### src/rtl/veririsc_pkg.sv
// rtl/veririsc_pkg.sv - VeriRISC opcode and phase types shared by the sequencer files
package veririsc_pkg;

    localparam int OPC_W = 3;

    typedef enum logic [OPC_W-1:0] {
        HLT = 3'd0,
        SKZ = 3'd1,
        ADD = 3'd2,
        AND = 3'd3,
        XOR = 3'd4,
        LDA = 3'd5,
        STO = 3'd6,
        JMP = 3'd7
    } opcode_t;

    typedef enum logic [2:0] {
        INST_ADDR  = 3'd0,
        INST_FETCH = 3'd1,
        INST_LOAD  = 3'd2,
        IDLE       = 3'd3,
        OP_ADDR    = 3'd4,
        OP_FETCH   = 3'd5,
        ALU_OP     = 3'd6,
        STORE      = 3'd7
    } phase_t;

    // Instructions that read an operand from memory into the accumulator path.
    function automatic logic is_aluop(opcode_t op);
        return (op == ADD) || (op == AND) || (op == XOR) || (op == LDA);
    endfunction

endpackage

### src/rtl/veririsc_sequencer_if.sv
// rtl/veririsc_sequencer_if.sv - sequencer control/strobe bundle; SEQ_SINGLE_STEP_EN adds step_mode/step
interface veririsc_sequencer_if;
    import veririsc_pkg::*;

    logic             enab;
    logic [OPC_W-1:0] opcode;
    logic             zero;
    logic             mem_ready;
`ifdef SEQ_SINGLE_STEP_EN
    logic             step_mode;
    logic             step;
`endif
    logic             sel;
    logic             rd;
    logic             wr;
    logic             ld_ir;
    logic             ld_ac;
    logic             inc_pc;
    logic             ld_pc;
    logic             data_e;
    logic             halt;
    logic             mem_err;

    modport master (
`ifdef SEQ_SINGLE_STEP_EN
        input  step_mode, step,
`endif
        input  enab, opcode, zero, mem_ready,
        output sel, rd, wr, ld_ir, ld_ac, inc_pc, ld_pc, data_e, halt, mem_err
    );

    modport slave (
`ifdef SEQ_SINGLE_STEP_EN
        output step_mode, step,
`endif
        output enab, opcode, zero, mem_ready,
        input  sel, rd, wr, ld_ir, ld_ac, inc_pc, ld_pc, data_e, halt, mem_err
    );

endinterface

### src/rtl/seq_decode.sv
// rtl/seq_decode.sv - combinational phase/opcode decode into the nine datapath strobes
module seq_decode
    import veririsc_pkg::*;
(
    input  phase_t  phase,
    input  opcode_t opc,
    input  logic    zero,
    input  logic    halted,
    output logic    sel,
    output logic    rd,
    output logic    wr,
    output logic    ld_ir,
    output logic    ld_ac,
    output logic    inc_pc,
    output logic    ld_pc,
    output logic    data_e,
    output logic    halt
);

    logic aluop;
    assign aluop = is_aluop(opc);

    always_comb begin
        sel    = 1'b0;
        rd     = 1'b0;
        wr     = 1'b0;
        ld_ir  = 1'b0;
        ld_ac  = 1'b0;
        inc_pc = 1'b0;
        ld_pc  = 1'b0;
        data_e = 1'b0;
        halt   = halted;
        if (!halted) begin
            case (phase)
                INST_ADDR:  sel = 1'b1;
                INST_FETCH: begin
                    sel = 1'b1;
                    rd  = 1'b1;
                end
                INST_LOAD, IDLE: begin
                    sel   = 1'b1;
                    rd    = 1'b1;
                    ld_ir = 1'b1;
                end
                OP_ADDR:    inc_pc = 1'b1;
                OP_FETCH:   rd = aluop;
                ALU_OP: begin
                    rd     = aluop;
                    inc_pc = (opc == SKZ) && zero;
                    ld_pc  = (opc == JMP);
                    data_e = (opc == STO);
                end
                STORE: begin
                    rd     = aluop;
                    ld_ac  = aluop;
                    ld_pc  = (opc == JMP);
                    wr     = (opc == STO);
                    data_e = (opc == STO);
                end
                default: ;
            endcase
        end
    end

endmodule

### src/rtl/veririsc_sequencer.sv
// rtl/veririsc_sequencer.sv - VeriRISC 8-phase sequencer with memory-wait timeout and sticky halt
// Optional single-step control via SEQ_SINGLE_STEP_EN.
module veririsc_sequencer
    import veririsc_pkg::*;
#(
    parameter int STALL_TIMEOUT = 15
) (
    input  logic                  clk,
    input  logic                  rst,
    veririsc_sequencer_if.master  bus
);

    phase_t     phase, phase_nxt;
    opcode_t    opc_q, opc_nxt;
    logic [7:0] stall_cnt, cnt_nxt;
    logic       halted, halted_nxt;
    logic       mem_err_q, err_nxt;

    logic waiting, stalled, timeout, advance, step_ok;

    // Phases that hold until memory acknowledges the access.
    assign waiting = (phase == INST_FETCH)
                   || ((phase == OP_FETCH) && is_aluop(opc_q))
                   || ((phase == STORE) && (opc_q == STO));
    assign stalled = bus.enab && !halted && waiting && !bus.mem_ready;
    assign timeout = stalled && (stall_cnt == 8'(STALL_TIMEOUT - 1));
    assign advance = bus.enab && !halted && !(waiting && !bus.mem_ready) && step_ok;

`ifdef SEQ_SINGLE_STEP_EN
    logic step_q, step_pend, step_rise, pend_nxt;

    assign step_rise = bus.step && !step_q;
    // A step edge seen mid-instruction is remembered for the next INST_ADDR.
    assign step_ok   = !bus.step_mode || (phase != INST_ADDR) || step_rise || step_pend;
    assign pend_nxt  = bus.step_mode && (step_pend || step_rise)
                       && !(advance && (phase == INST_ADDR));

    always_ff @(posedge clk or negedge rst) begin
        if (!rst) begin
            step_q    <= 1'b0;
            step_pend <= 1'b0;
        end else begin
            step_q    <= bus.step;
            step_pend <= pend_nxt;
        end
    end
`else
    assign step_ok = 1'b1;
`endif

    always_ff @(posedge clk or negedge rst) begin
        if (!rst) begin
            phase     <= INST_ADDR;
            opc_q     <= HLT;
            stall_cnt <= 8'd0;
            halted    <= 1'b0;
            mem_err_q <= 1'b0;
        end else begin
            phase     <= phase_nxt;
            opc_q     <= opc_nxt;
            stall_cnt <= cnt_nxt;
            halted    <= halted_nxt;
            mem_err_q <= err_nxt;
        end
    end

    always_comb begin
        phase_nxt  = phase;
        opc_nxt    = opc_q;
        cnt_nxt    = stall_cnt;
        halted_nxt = halted;
        err_nxt    = mem_err_q;
        if (advance) begin
            phase_nxt = phase_t'(3'(phase + 3'd1));
            cnt_nxt   = 8'd0;
            if (phase == INST_LOAD) begin
                opc_nxt = opcode_t'(bus.opcode);
            end
            if ((phase == OP_ADDR) && (opc_q == HLT)) begin
                halted_nxt = 1'b1;
            end
        end else if (timeout) begin
            err_nxt    = 1'b1;
            halted_nxt = 1'b1;
        end else if (stalled) begin
            cnt_nxt = stall_cnt + 8'd1;
        end
    end

    seq_decode u_decode (
        .phase  (phase),
        .opc    (opc_q),
        .zero   (bus.zero),
        .halted (halted),
        .sel    (bus.sel),
        .rd     (bus.rd),
        .wr     (bus.wr),
        .ld_ir  (bus.ld_ir),
        .ld_ac  (bus.ld_ac),
        .inc_pc (bus.inc_pc),
        .ld_pc  (bus.ld_pc),
        .data_e (bus.data_e),
        .halt   (bus.halt)
    );

    assign bus.mem_err = mem_err_q;

endmodule
### src/flat_wrapper.sv
// flat-port wrapper written by rule: the top's interface ports become plain ports
module veririsc_sequencer_flat import veririsc_pkg::*;
#(
    parameter int STALL_TIMEOUT = 15
)
  (clk, rst, bus_enab, bus_opcode, bus_zero, bus_mem_ready, bus_sel, bus_rd, bus_wr, bus_ld_ir, bus_ld_ac, bus_inc_pc, bus_ld_pc, bus_data_e, bus_halt, bus_mem_err);
  veririsc_sequencer_if bus_i ();
  input  logic clk;
  input  logic rst;
  input wire logic [$bits(bus_i.enab)-1:0] bus_enab;
  input wire logic [$bits(bus_i.opcode)-1:0] bus_opcode;
  input wire logic [$bits(bus_i.zero)-1:0] bus_zero;
  input wire logic [$bits(bus_i.mem_ready)-1:0] bus_mem_ready;
  output wire logic [$bits(bus_i.sel)-1:0] bus_sel;
  output wire logic [$bits(bus_i.rd)-1:0] bus_rd;
  output wire logic [$bits(bus_i.wr)-1:0] bus_wr;
  output wire logic [$bits(bus_i.ld_ir)-1:0] bus_ld_ir;
  output wire logic [$bits(bus_i.ld_ac)-1:0] bus_ld_ac;
  output wire logic [$bits(bus_i.inc_pc)-1:0] bus_inc_pc;
  output wire logic [$bits(bus_i.ld_pc)-1:0] bus_ld_pc;
  output wire logic [$bits(bus_i.data_e)-1:0] bus_data_e;
  output wire logic [$bits(bus_i.halt)-1:0] bus_halt;
  output wire logic [$bits(bus_i.mem_err)-1:0] bus_mem_err;
  assign bus_i.enab = bus_enab;
  assign bus_i.opcode = bus_opcode;
  assign bus_i.zero = bus_zero;
  assign bus_i.mem_ready = bus_mem_ready;
  assign bus_sel = bus_i.sel;
  assign bus_rd = bus_i.rd;
  assign bus_wr = bus_i.wr;
  assign bus_ld_ir = bus_i.ld_ir;
  assign bus_ld_ac = bus_i.ld_ac;
  assign bus_inc_pc = bus_i.inc_pc;
  assign bus_ld_pc = bus_i.ld_pc;
  assign bus_data_e = bus_i.data_e;
  assign bus_halt = bus_i.halt;
  assign bus_mem_err = bus_i.mem_err;
  veririsc_sequencer #(.STALL_TIMEOUT(STALL_TIMEOUT)) u_core (.clk(clk), .rst(rst), .bus(bus_i));
endmodule
### config.mk
export PLATFORM = ihp-sg13g2
export DESIGN_NAME = veririsc_sequencer_flat
export DESIGN_NICKNAME = d
export VERILOG_FILES = /design/src/rtl/veririsc_pkg.sv /design/src/rtl/veririsc_sequencer_if.sv /design/src/rtl/seq_decode.sv /design/src/rtl/veririsc_sequencer.sv /design/src/flat_wrapper.sv
export SDC_FILE = /design/constraint.sdc
export NUM_CORES = 1
export LEC_CHECK = 0
export BUFFER_PORTS_ARGS = -buffer_cell sg13g2_buf_2
export CORE_AREA = 18 18 81 84
export CTS_CLUSTER_SIZE = 6
export DETAILED_ROUTE_END_ITERATION = 6
export DIE_AREA = 0 0 99 102
export GPL_TIMING_DRIVEN = 0
export PLACE_DENSITY = 0.75
export SLEW_MARGIN = 25
export SYNTH_ARGS = -nofsm -noshare
export SYNTH_HDL_FRONTEND = slang
export SYNTH_SLANG_ARGS = --single-unit
### constraint.sdc
create_clock -name clk -period 2.4 [get_ports clk]
set_input_delay 0.36 -clock clk [delete_from_list [all_inputs] [get_ports clk]]
set_output_delay 0.36 -clock clk [all_outputs]
set_load 0.1 [all_outputs]
==> impl_metrics.csv, run 1 <==
group,metric,value,unit
detailed_routing,vias,893,
clocking,cts.sinks,16,
worst_setup_path,crit_fanout,8,
detailed_routing,firstDrtPassIters,5,
sta,finalSetupTns,0,ps
worst_setup_path,cp-end-kind,"primary output",
sta,fin_crit,1630,ps
floorplan,taps,0,
placement,io_buffers,17,
synthesis,synth.area.mux_share,2.00,%
worst_setup_path,slowest_stage,"buf_2",
synthesis,yosys_warnings,1,
worst_setup_path,cp.required,2040,ps
power,p_sw,0.000460,W
sta,max_freq,0.612,GHz
detailed_routing,wl_per_cell,22.4,um
detailed_routing,drt_iter0_markers,66,
synthesis,synth-simple-area-share,33.0,%
finish,final_nets,154,
clocking,path_clk_slew,50,ps
power,p_leak,131,nW
finish,diodes,0,
floorplan,rows,17,
floorplan,dieArea,0.0101,mm2
min_path,hp-class,"reg2reg",
power,seqPwrFrac,44.6,%
synthesis,syn-mean-instance-area,15.9,um2
power,irDropWorstVdd,5.34,mV
clocking,post-cts-setup-buffers,0,
detailed_routing,vias_per_cell,6.20,
synthesis,ys_seq_area_share,43.2,%
placement,gp_congestion,0.456,
floorplan,start_util,45.2,%
global_routing,grt_max_degree,9,
finish,fillers,238,
clocking,cts_resized,0,
placement,pre_cts_ws,817,ps
finish,synthToLayoutAreaGrowth,14.2,%
synthesis,syn_nets,122,
clocking,cts_tree,"done",
clocking,cts_buffers,5,
sta,slew_violations,0,
power,internal_power,0.000688,W
worst_setup_path,crit_type,"reg2out",
clocking,hold_buffers,0,
global_routing,grt_usage,4.76,%
worst_setup_path,crit_path_start_kind,"flip-flop",
sta,finClkSkew,4.71,ps
floorplan,core_area,0.00401,mm2
sta,setup_viol,0,
sta,tightestPinTransition,265,ps
finish,final_cell_mix,"22 x buf_2, 16 x dfrbpq_1, 12 x o21ai_1",
floorplan,die_y,102,um
placement,dp_hpwl,2530,um
power,sw_frac_of_total,40.0,%
finish,drive_gt1_share,20.8,%
worst_setup_path,path_cells,"buf_8, buf_1, nand3_1, nand2b_1, nor2_1, and2_1, buf_2",
sta,setup_slack,765,ps
synthesis,ys_ff_latch,16,
power,power.density,555,mW/mm2
sta,hold_viol_final,0,
global_routing,antenna_found_initial,0,
synthesis,synth-xor-area-share,2.40,%
sta,finalCritPeriodShare,68.1,%
sta,slew_headroom,89.4,%
clocking,insertion_delay,180,ps
floorplan,num_io_pins,18,
sta,rsz0062_at_grt,"false",
synthesis,netlist_instances,114,
run,cap_violations,0,
worst_setup_path,crit_path_max_incr_delay,210,ps
global_routing,grt_pass1_vias,870,
clocking,cts_buffer_depth,2,
detailed_routing,routed_wl,3230,um
detailed_routing,drc_errors,0,
synthesis,synth_comb_area_leader,"simple AND/OR/NAND/NOR gates",
power,combPwrFrac,46.8,%
worst_setup_path,critPathArrivalTime,1270,ps
clocking,cts_root_buf,"buf_2",
detailed_routing,final_antenna_net_count,0,
power,clkPwrFrac,8.5,%
synthesis,synth_cell_types,26,
finish,final_common_cell,"buf_2",
outcome,outcome,"completed",
global_routing,gr-total-overflow,0,
global_routing,grt_first_pass_wirelength,5210,um
synthesis,synth.cell_area,0.00181,mm2
clocking,cts_max_level,2,
synthesis,synth_compound_area_share,11.9,%
sta,drv_fanout,0,
floorplan,fp.dieW,99,um
[routing by layer]
| layer | vias to the layer above | GRT usage, % | wire, um |
|---|---|---|---|
| Metal1 | 472 | - | - |
| Metal2 | 389 | 12.2 | 1700 |
| Metal3 | 30 | 7.10 | 1380 |
| Metal4 | 2 | 0.282 | 150 |
| Metal5 | - | 0 | 1 |
[cells in the mapped netlist, drive strengths merged]
cell	number	share of area, %
or2	1	0.60
nor4	5	4.2
nor2b	3	1.5
buf	4	5.9
a22oi	1	0.60
nor2	7	2.8
a21oi	5	2.5
nand3b	3	2.1
and3	1	0.70
nor3	6	3.4
xnor2	3	2.4
mux2	2	2.0
nand4	2	1.2
o21ai	12	6.0
a21o	4	2.8
inv	5	1.5
nand2b	7	3.5
and4	2	1.6
nand3	6	3.0
dfrbpq	16	43
nand2	11	4.4
and2	8	4.0
[logic make-up (layout without fill, tap and decap cells)]
| kind of cell | count (synthesis) | count (layout) |
|---|---|---|
| simple gates | 62 | 62 |
| compound gates | 22 | 22 |
| flops | 16 | 16 |
| buf+inv | 9 | 39 |
| xor+xnor | 3 | 3 |
| mux | 2 | 2 |
[sequential cells by signal, indices dropped and copies added (netlist names)]
signal and flops:
u_core.opc_q 3, u_core.bus.mem_err 1, u_core.stall_cnt 8, u_core.halted 1, u_core.phase 3
[worst max-delay path: cells and delay by family (launching register included)]
family,cells,cell delay (ps)
buffers and inverters,3,440
flip-flops,1,190
AND/OR/NAND/NOR,4,440
[final timing paths]
kind                                                startpoint  slack, ps                         endpoint  cells after the start
worst max-delay path               u_core.phase[1]$_DFFE_PN0P_        770                           bus_wr                      7
worst min-delay path            u_core.bus.mem_err$_DFFE_PN0P_        290   u_core.bus.mem_err$_DFFE_PN0P_                      2
worst max register to register     u_core.phase[1]$_DFFE_PN0P_        800  u_core.stall_cnt[2]$_DFFE_PN0P_                     11
worst min register to register  u_core.bus.mem_err$_DFFE_PN0P_        290   u_core.bus.mem_err$_DFFE_PN0P_                      2
max in group asynchronous                                  rst       1770  u_core.stall_cnt[0]$_DFFE_PN0P_                      2
min in group asynchronous                                  rst        600        u_core.halted$_DFFE_PN0P_                      2
[power by group through the flow]
stage	sequential [W]	combinational, W	clock, W
after floorplan	0.000536	0.000398	0
after global placement	0.000525	0.000500	0
after global routing	0.000521	0.000577	0.000113
after CTS	0.000512	0.000542	0.000101
after detailed placement	0.000517	0.000540	0
final	0.000513	0.000537	0.0000981
[layout make-up]
cell class	count	area (um2)	area share (%)
inverters	5	27.2	1.31
flip-flops and latches	16	784	37.9
multi-input cells	89	894	43.2
repair buffers	25	212	10.3
clock buffers	5	45.4	2.19
plain buffers	4	107	5.17
[through the flow]
step / total power (W) / hold slack [ps] / std cells / cell area, um2 / utilization (%)
2_1_floorplan: 0.000934 / 301 / 114 / 1810 / -
3_3_place_gp: 0.00102 / 274 / 131 / 1970 / 49.0
3_5_place_dp: 0.00106 / 281 / 139 / 2020 / 50.5
4_1_cts: 0.00116 / 295 / 144 / 2070 / 51.6
5_1_grt: 0.00121 / 313 / 144 / 2070 / 51.6
6_report: 0.00115 / 288 / 144 / 2070 / 51.6
No activity file was read; power rests on OpenSTA's default activity.
==> run 2: changes to the inputs <==
Settings changed: ABC_AREA set to 1, PLACE_DENSITY 0.75 to 0.77.
Clock period 2.4 ns to 1.5 ns, I/O delays scaled along.
==> impl_metrics.csv, run 2 <==
group,metric,value,unit
power,seqPwrFrac,52.3,%
global_routing,grt_max_degree,9,
global_routing,grt_usage,5.20,%
floorplan,core_area,0.00401,mm2
clocking,insertion_delay,180,ps
sta,fin_crit,1340,ps
power,irDropWorstVdd,2.95,mV
global_routing,grt_util_metal2,13.0,%
floorplan,start_util,44.4,%
finish,drive_gt1_share,23.4,%
power,power.density,759,mW/mm2
floorplan,dieArea,0.0101,mm2
outcome,outcome,"completed",
synthesis,synth-xor-area-share,6.52,%
sta,setup_viol,0,
global_routing,metal3_usage,8.29,%
placement,pre_cts_ws,299,ps
worst_setup_path,r2r-start,"u_core.phase[1]$_DFFE_PN0P_",
synthesis,yosys_warnings,1,
synthesis,synth_compound_area_share,3.87,%
global_routing,grt.busiest_layer,"Metal2",
finish,multiInputGateArea,922,um2
sta,max_freq,0.745,GHz
worst_setup_path,crit_path_start_kind,"flip-flop",
worst_setup_path,crit_fanout,7,
power,internal_power,0.000932,W
synthesis,ys_top_cells_by_area,"dfrbpq_1 44%, nand2_1 14%, nand4_1 6.1%",
clocking,cts_max_level,2,
clocking,path_clk_slew,50,ps
synthesis,synth_top_area_cell,"dfrbpq_1",
floorplan,die_y,102,um
finish,utilization,50.4,%
placement,gp_congestion,0.490,
sta,slew_violations,0,
power,power,0.00153,W
finish,diodes,0,
synthesis,syn-mean-instance-area,13.9,um2
placement,dp_hpwl,2660,um
clocking,cts_buffers,5,
clocking,cts_buffer_depth,2,
finish,final_nets,164,
worst_setup_path,cp-end-kind,"primary output",
synthesis,yosysTopAreaCellShare,44.0,%
detailed_routing,final_antenna_net_count,0,
sta,tightestPinTransition,252,ps
floorplan,rows,17,
worst_setup_path,critPathArrivalTime,1120,ps
synthesis,ys_ff_latch,16,
power,p_leak,131,nW
finish,final_area,0.00202,mm2
sta,setup_slack,157,ps
floorplan,taps,0,
run,cap_violations,0,
detailed_routing,firstDrtPassIters,6,
clocking,cts_resized,0,
synthesis,syn_nets,136,
synthesis,synth_commonest_cells,"35 x nand2_1, 16 x dfrbpq_1, 13 x inv_1",
global_routing,antenna_found_initial,0,
detailed_routing,vias,932,
synthesis,synth_cell_types,23,
worst_setup_path,endpoint,"bus_wr",
finish,regArea,784,um2
sta,finClkSkew,3.78,ps
synthesis,ys.flop_type,"dfrbpq_1",
worst_setup_path,cp.required,1270,ps
worst_setup_path,crit_type,"reg2out",
clocking,post-cts-setup-buffers,0,
detailed_routing,routed_wl,3320,um
synthesis,synth-simple-area-share,40.7,%
detailed_routing,drt_iter0_markers,51,
finish,fillers,243,
worst_setup_path,rrSetupSlack,310,ps
clocking,cts.sinks,16,
floorplan,num_io_pins,18,
power,clkPwrFrac,10.1,%
sta,slew_headroom,90.0,%
placement,io_buffers,17,
finish,largest_reg_flops,8,
detailed_routing,wl_per_cell,21.6,um
clocking,cts_tree,"done",
floorplan,fp.dieW,99,um
power,p_sw,0.000601,W
worst_setup_path,timing.rr.end,"u_core.stall_cnt[2]$_DFFE_PN0P_",
clocking,hold_buffers,0,
synthesis,ys_seq_area_share,44.0,%
synthesis,synth.area.mux_share,0,%
sta,drv_fanout,0,
finish,final_cell_mix,"35 x nand2_1, 23 x buf_2, 16 x dfrbpq_1",
worst_setup_path,rr_worst_depth,8,
min_path,hp-class,"in2async",
synthesis,synth_comb_area_leader,"simple AND/OR/NAND/NOR gates",
worst_setup_path,worstSetupStartpoint,"u_core.phase[1]$_DFFE_PN0P_",
finish,synthToLayoutAreaGrowth,13.4,%
sta,hold_viol_final,0,
global_routing,gr-total-overflow,0,
clocking,cts_root_buf,"buf_2",
global_routing,grt_first_pass_wirelength,5640,um
finish,regMostFlops,"u_core.stall_cnt",
power,combPwrFrac,37.6,%
sta,finalCritPeriodShare,89.5,%
synthesis,yosysMostFrequentCell,"nand2_1",
finish,final_common_cell,"nand2_1",
synthesis,netlist_instances,128,
sta,finalSetupTns,0,ps
detailed_routing,drc_errors,0,
placement,dpl-instance-area,0.00198,mm2
finish,top_regs,"u_core.stall_cnt: 8 flops, u_core.opc_q: 3 flops, u_core.phase: 3 flops",
sta,rsz0062_at_grt,"false",
global_routing,grt_pass1_vias,963,
detailed_routing,vias_per_cell,6.05,
power,sw_frac_of_total,39.2,%
global_routing,grtUsagemetal4,0,%
synthesis,synth.cell_area,0.00178,mm2
-- run 2: cell types whose count changed after synthesis, moves of 3 or more --
cell / delta
nand2_1: +24
inv_1: +8
xnor2_1: +4
nand3_1: +3
nand4_1: +8
a21o_1: -4
nand2b_1: -6
nand2_2: +6
o21ai_1: -9
and2_1: -8
-- run 2: per-layer routing --
layer   wire (um)  share of wire (%)
Metal2       1690                 51
Metal3       1490                 45
Metal5          0                  0
Metal4        139                4.2
-- run 2: power by group through the flow --
stage | sequential [W] | clock (W) | combinational, W
after CTS | 0.000801 | 0.000162 | 0.000577
after detailed placement | 0.000809 | 0 | 0.000575
after global placement | 0.000805 | 0 | 0.000550
after global routing | 0.000814 | 0.000179 | 0.000637
final | 0.000803 | 0.000154 | 0.000577
after floorplan | 0.000836 | 0 | 0.000407
-- run 2: critical path, stage by stage (launching register included) --
cell      delay [ps]
dfrbpq_1         260
nand2_2          120
nor2_2            70
nand3_1          160
nor2_1            90
buf_2            230
-- run 2: area by class of cell --
type	instances	area share (%)
Buffer	2	0.808
Clock buffer	5	2.24
Inverter	13	3.50
Multi-Input combinational cell	97	45.6
Sequential cell	16	38.8
Timing Repair Buffer	21	9.07
-- run 2: how the worst min path moves through the flow --
stage / from / endpoint / cells past startpoint
6_report: rst / u_core.phase[2]$_DFFE_PN0P_ / 1
5_1_grt: rst / u_core.phase[2]$_DFFE_PN0P_ / 1
4_1_cts: rst / u_core.phase[2]$_DFFE_PN0P_ / 1
3_5_place_dp: u_core.bus.mem_err$_DFFE_PN0P_ / u_core.bus.mem_err$_DFFE_PN0P_ / 1
3_3_place_gp: u_core.bus.mem_err$_DFFE_PN0P_ / u_core.bus.mem_err$_DFFE_PN0P_ / 1
2_1_floorplan: u_core.stall_cnt[4]$_DFFE_PN0P_ / u_core.stall_cnt[4]$_DFFE_PN0P_ / 2
-- run 2: cells by family after synthesis --
kind of cell | count (synthesis)
DFF | 16
xor gates and xnor gates | 8
AOI/OAI and AO/OA | 7
and+or+nand+nor | 82
buffers and inverters | 15
-- run 2: stage by stage --
stage                     hold WS (ps)  std cells
after floorplan                    282        128
after global placement             276        145
after detailed placement           277        149
after CTS                          206        154
after global routing               189        154
final                              220        154
==> run 3: changes to the inputs <==
Settings changed: CELL_PAD_IN_SITES_DETAIL_PLACEMENT set to 0, CELL_PAD_IN_SITES_GLOBAL_PLACEMENT set to 1, CORE_AREA 18 18 81 84 to not set, CORE_UTILIZATION set to 39, DIE_AREA 0 0 99 102 to not set.
==> impl_metrics.csv, run 3 (synthesized netlist as in run 2, its figures left out) <==
group,metric,value,unit
clocking,cts.sinks,16,
power,power.density,753,mW/mm2
placement,dp.cells,149,
worst_setup_path,crit_family,"buffers and inverters",
detailed_routing,firstDrtPassIters,4,
clocking,hold_buffers,0,
sta,finalCritPeriodShare,90.8,%
finish,largest_reg_flops,8,
placement,dpl-instance-area,0.00198,mm2
clocking,cts_root_buf,"buf_2",
sta,fin_crit,1360,ps
clocking,cts_buffer_depth,2,
detailed_routing,routed_wl,3070,um
clocking,post-cts-setup-buffers,0,
finish,final_cell_mix,"35 x nand2_1, 23 x buf_2, 16 x dfrbpq_1",
global_routing,gr-total-overflow,0,
sta,setup_viol,0,
sta,drv_fanout,0,
power,p_leak,147,nW
worst_setup_path,slowest_stage,"buf_2",
sta,holdWs,207,ps
finish,final_nets,164,
detailed_routing,final_antenna_net_count,0,
placement,io_buffers,17,
run,cap_violations,0,
floorplan,core_area,0.00432,mm2
global_routing,grt.busiest_layer,"Metal2",
floorplan,num_io_pins,18,
floorplan,start_util,41.3,%
sta,slew_violations,0,
clocking,cts_max_level,2,
finish,layout.cells.non_filler,154,
sta,finalSetupTns,0,ps
floorplan,fp.dieW,103,um
worst_setup_path,cp-end-kind,"primary output",
floorplan,die_y,103,um
clocking,path_clk_slew,50,ps
global_routing,grt_pass1_vias,921,
sta,hold_viol_final,0,
global_routing,metal3_usage,7.30,%
global_routing,grt_first_pass_wirelength,5340,um
detailed_routing,drt_iter0_markers,20,
clocking,cts_resized,0,
finish,regMostFlops,"u_core.stall_cnt",
worst_setup_path,crit_path_max_incr_delay,230,ps
floorplan,dieArea,0.0105,mm2
clocking,cts_buffers,5,
power,irDropWorstVdd,5.66,mV
finish,synthToLayoutAreaGrowth,13.4,%
finish,final_area,0.00202,mm2
worst_setup_path,path_buf_inv,3,
worst_setup_path,crit_top_cell,"buf_2",
detailed_routing,vias_per_cell,5.66,
floorplan,taps,0,
worst_setup_path,path_cells,"buf_2, buf_1, nand3_1, nor2_1, buf_2",
global_routing,grt_usage,4.64,%
global_routing,grtUsagemetal4,0,%
outcome,outcome,"completed",
sta,finClkSkew,6.00,ps
clocking,cts_tree,"done",
placement,gp_congestion,0.457,
sta,tightestPinTransition,269,ps
worst_setup_path,crit_path_start_kind,"flip-flop",
global_routing,grt_max_degree,9,
sta,max_freq,0.735,GHz
min_path,hp-class,"in2async",
worst_setup_path,crit_type,"reg2out",
detailed_routing,vias,871,
placement,dp_hpwl,2400,um
clocking,insertion_delay,180,ps
sta,rsz0062_at_grt,"false",
detailed_routing,drc_errors,0,
worst_setup_path,crit_fanout,8,
finish,top_regs,"u_core.stall_cnt: 8 flops, u_core.opc_q: 3 flops, u_core.phase: 3 flops",
finish,utilization,46.8,%
finish,drive_gt1_share,23.4,%
global_routing,antenna_found_initial,0,
detailed_routing,wl_per_cell,19.9,um
global_routing,grt_util_metal2,11.9,%
finish,diodes,0,
sta,slew_headroom,89.3,%
floorplan,rows,17,
worst_setup_path,critPathArrivalTime,1140,ps
finish,final_common_cell,"nand2_1",
worst_setup_path,cp.required,1270,ps
run 3: cell counts in the layout (fill, tap and decap cells not counted):
Identical to the previous run, type by type.
run 3: worst paths after layout:
path,slack (ps),cells after the start,startpoint,to
setup / recovery,140,5,u_core.phase[2]$_DFFE_PN0P_,bus_wr
hold / removal,210,1,rst,u_core.stall_cnt[7]$_DFFE_PN0P_
setup reg to reg,300,8,u_core.phase[2]$_DFFE_PN0P_,u_core.stall_cnt[3]$_DFFE_PN0P_
hold reg to reg,290,1,u_core.bus.mem_err$_DFFE_PN0P_,u_core.bus.mem_err$_DFFE_PN0P_
max in group asynchronous,750,3,rst,u_core.stall_cnt[2]$_DFFE_PN0P_
min in group clk,210,3,bus_opcode[1],u_core.opc_q[1]$_DFFE_PN0P_
run 3: worst reg2reg max path, delay by kind of cell, from the launching register on:
kind | cells | stage delay (ps)
AND/OR/NAND/NOR | 6 | 660
buffers and inverters | 2 | 240
flip-flops | 1 | 180
run 3: final cells by class:
type / count / area (um2)
Fill cell: 283 / 2300
Buffer: 2 / 16.3
Clock buffer: 5 / 45.4
Sequential cell: 16 / 784
Multi-Input combinational cell: 97 / 922
Timing Repair Buffer: 21 / 183
Inverter: 13 / 70.8
run 3: metrics by stage:
stage	worst slack [ps]	power [W]
final	139	0.00152
after global routing	15.1	0.00162
after CTS	115	0.00154
after detailed placement	311	0.00138
after global placement	336	0.00137
after floorplan	-324	0.00124
run 3: routing by layer:
| metal | routed length (um) | share of wire, % |
|---|---|---|
| Metal2 | 1710 | 56 |
| Metal3 | 1330 | 43 |
| Metal4 | 25 | 0.82 |
| Metal5 | 0 | 0 |
run 3: power by group:
group,internal (W),switching (W)
Clock,0.0000658,0.0000895
Sequential,0.000716,0.0000839
Combinational,0.000150,0.000417
Total,0.000932,0.000590
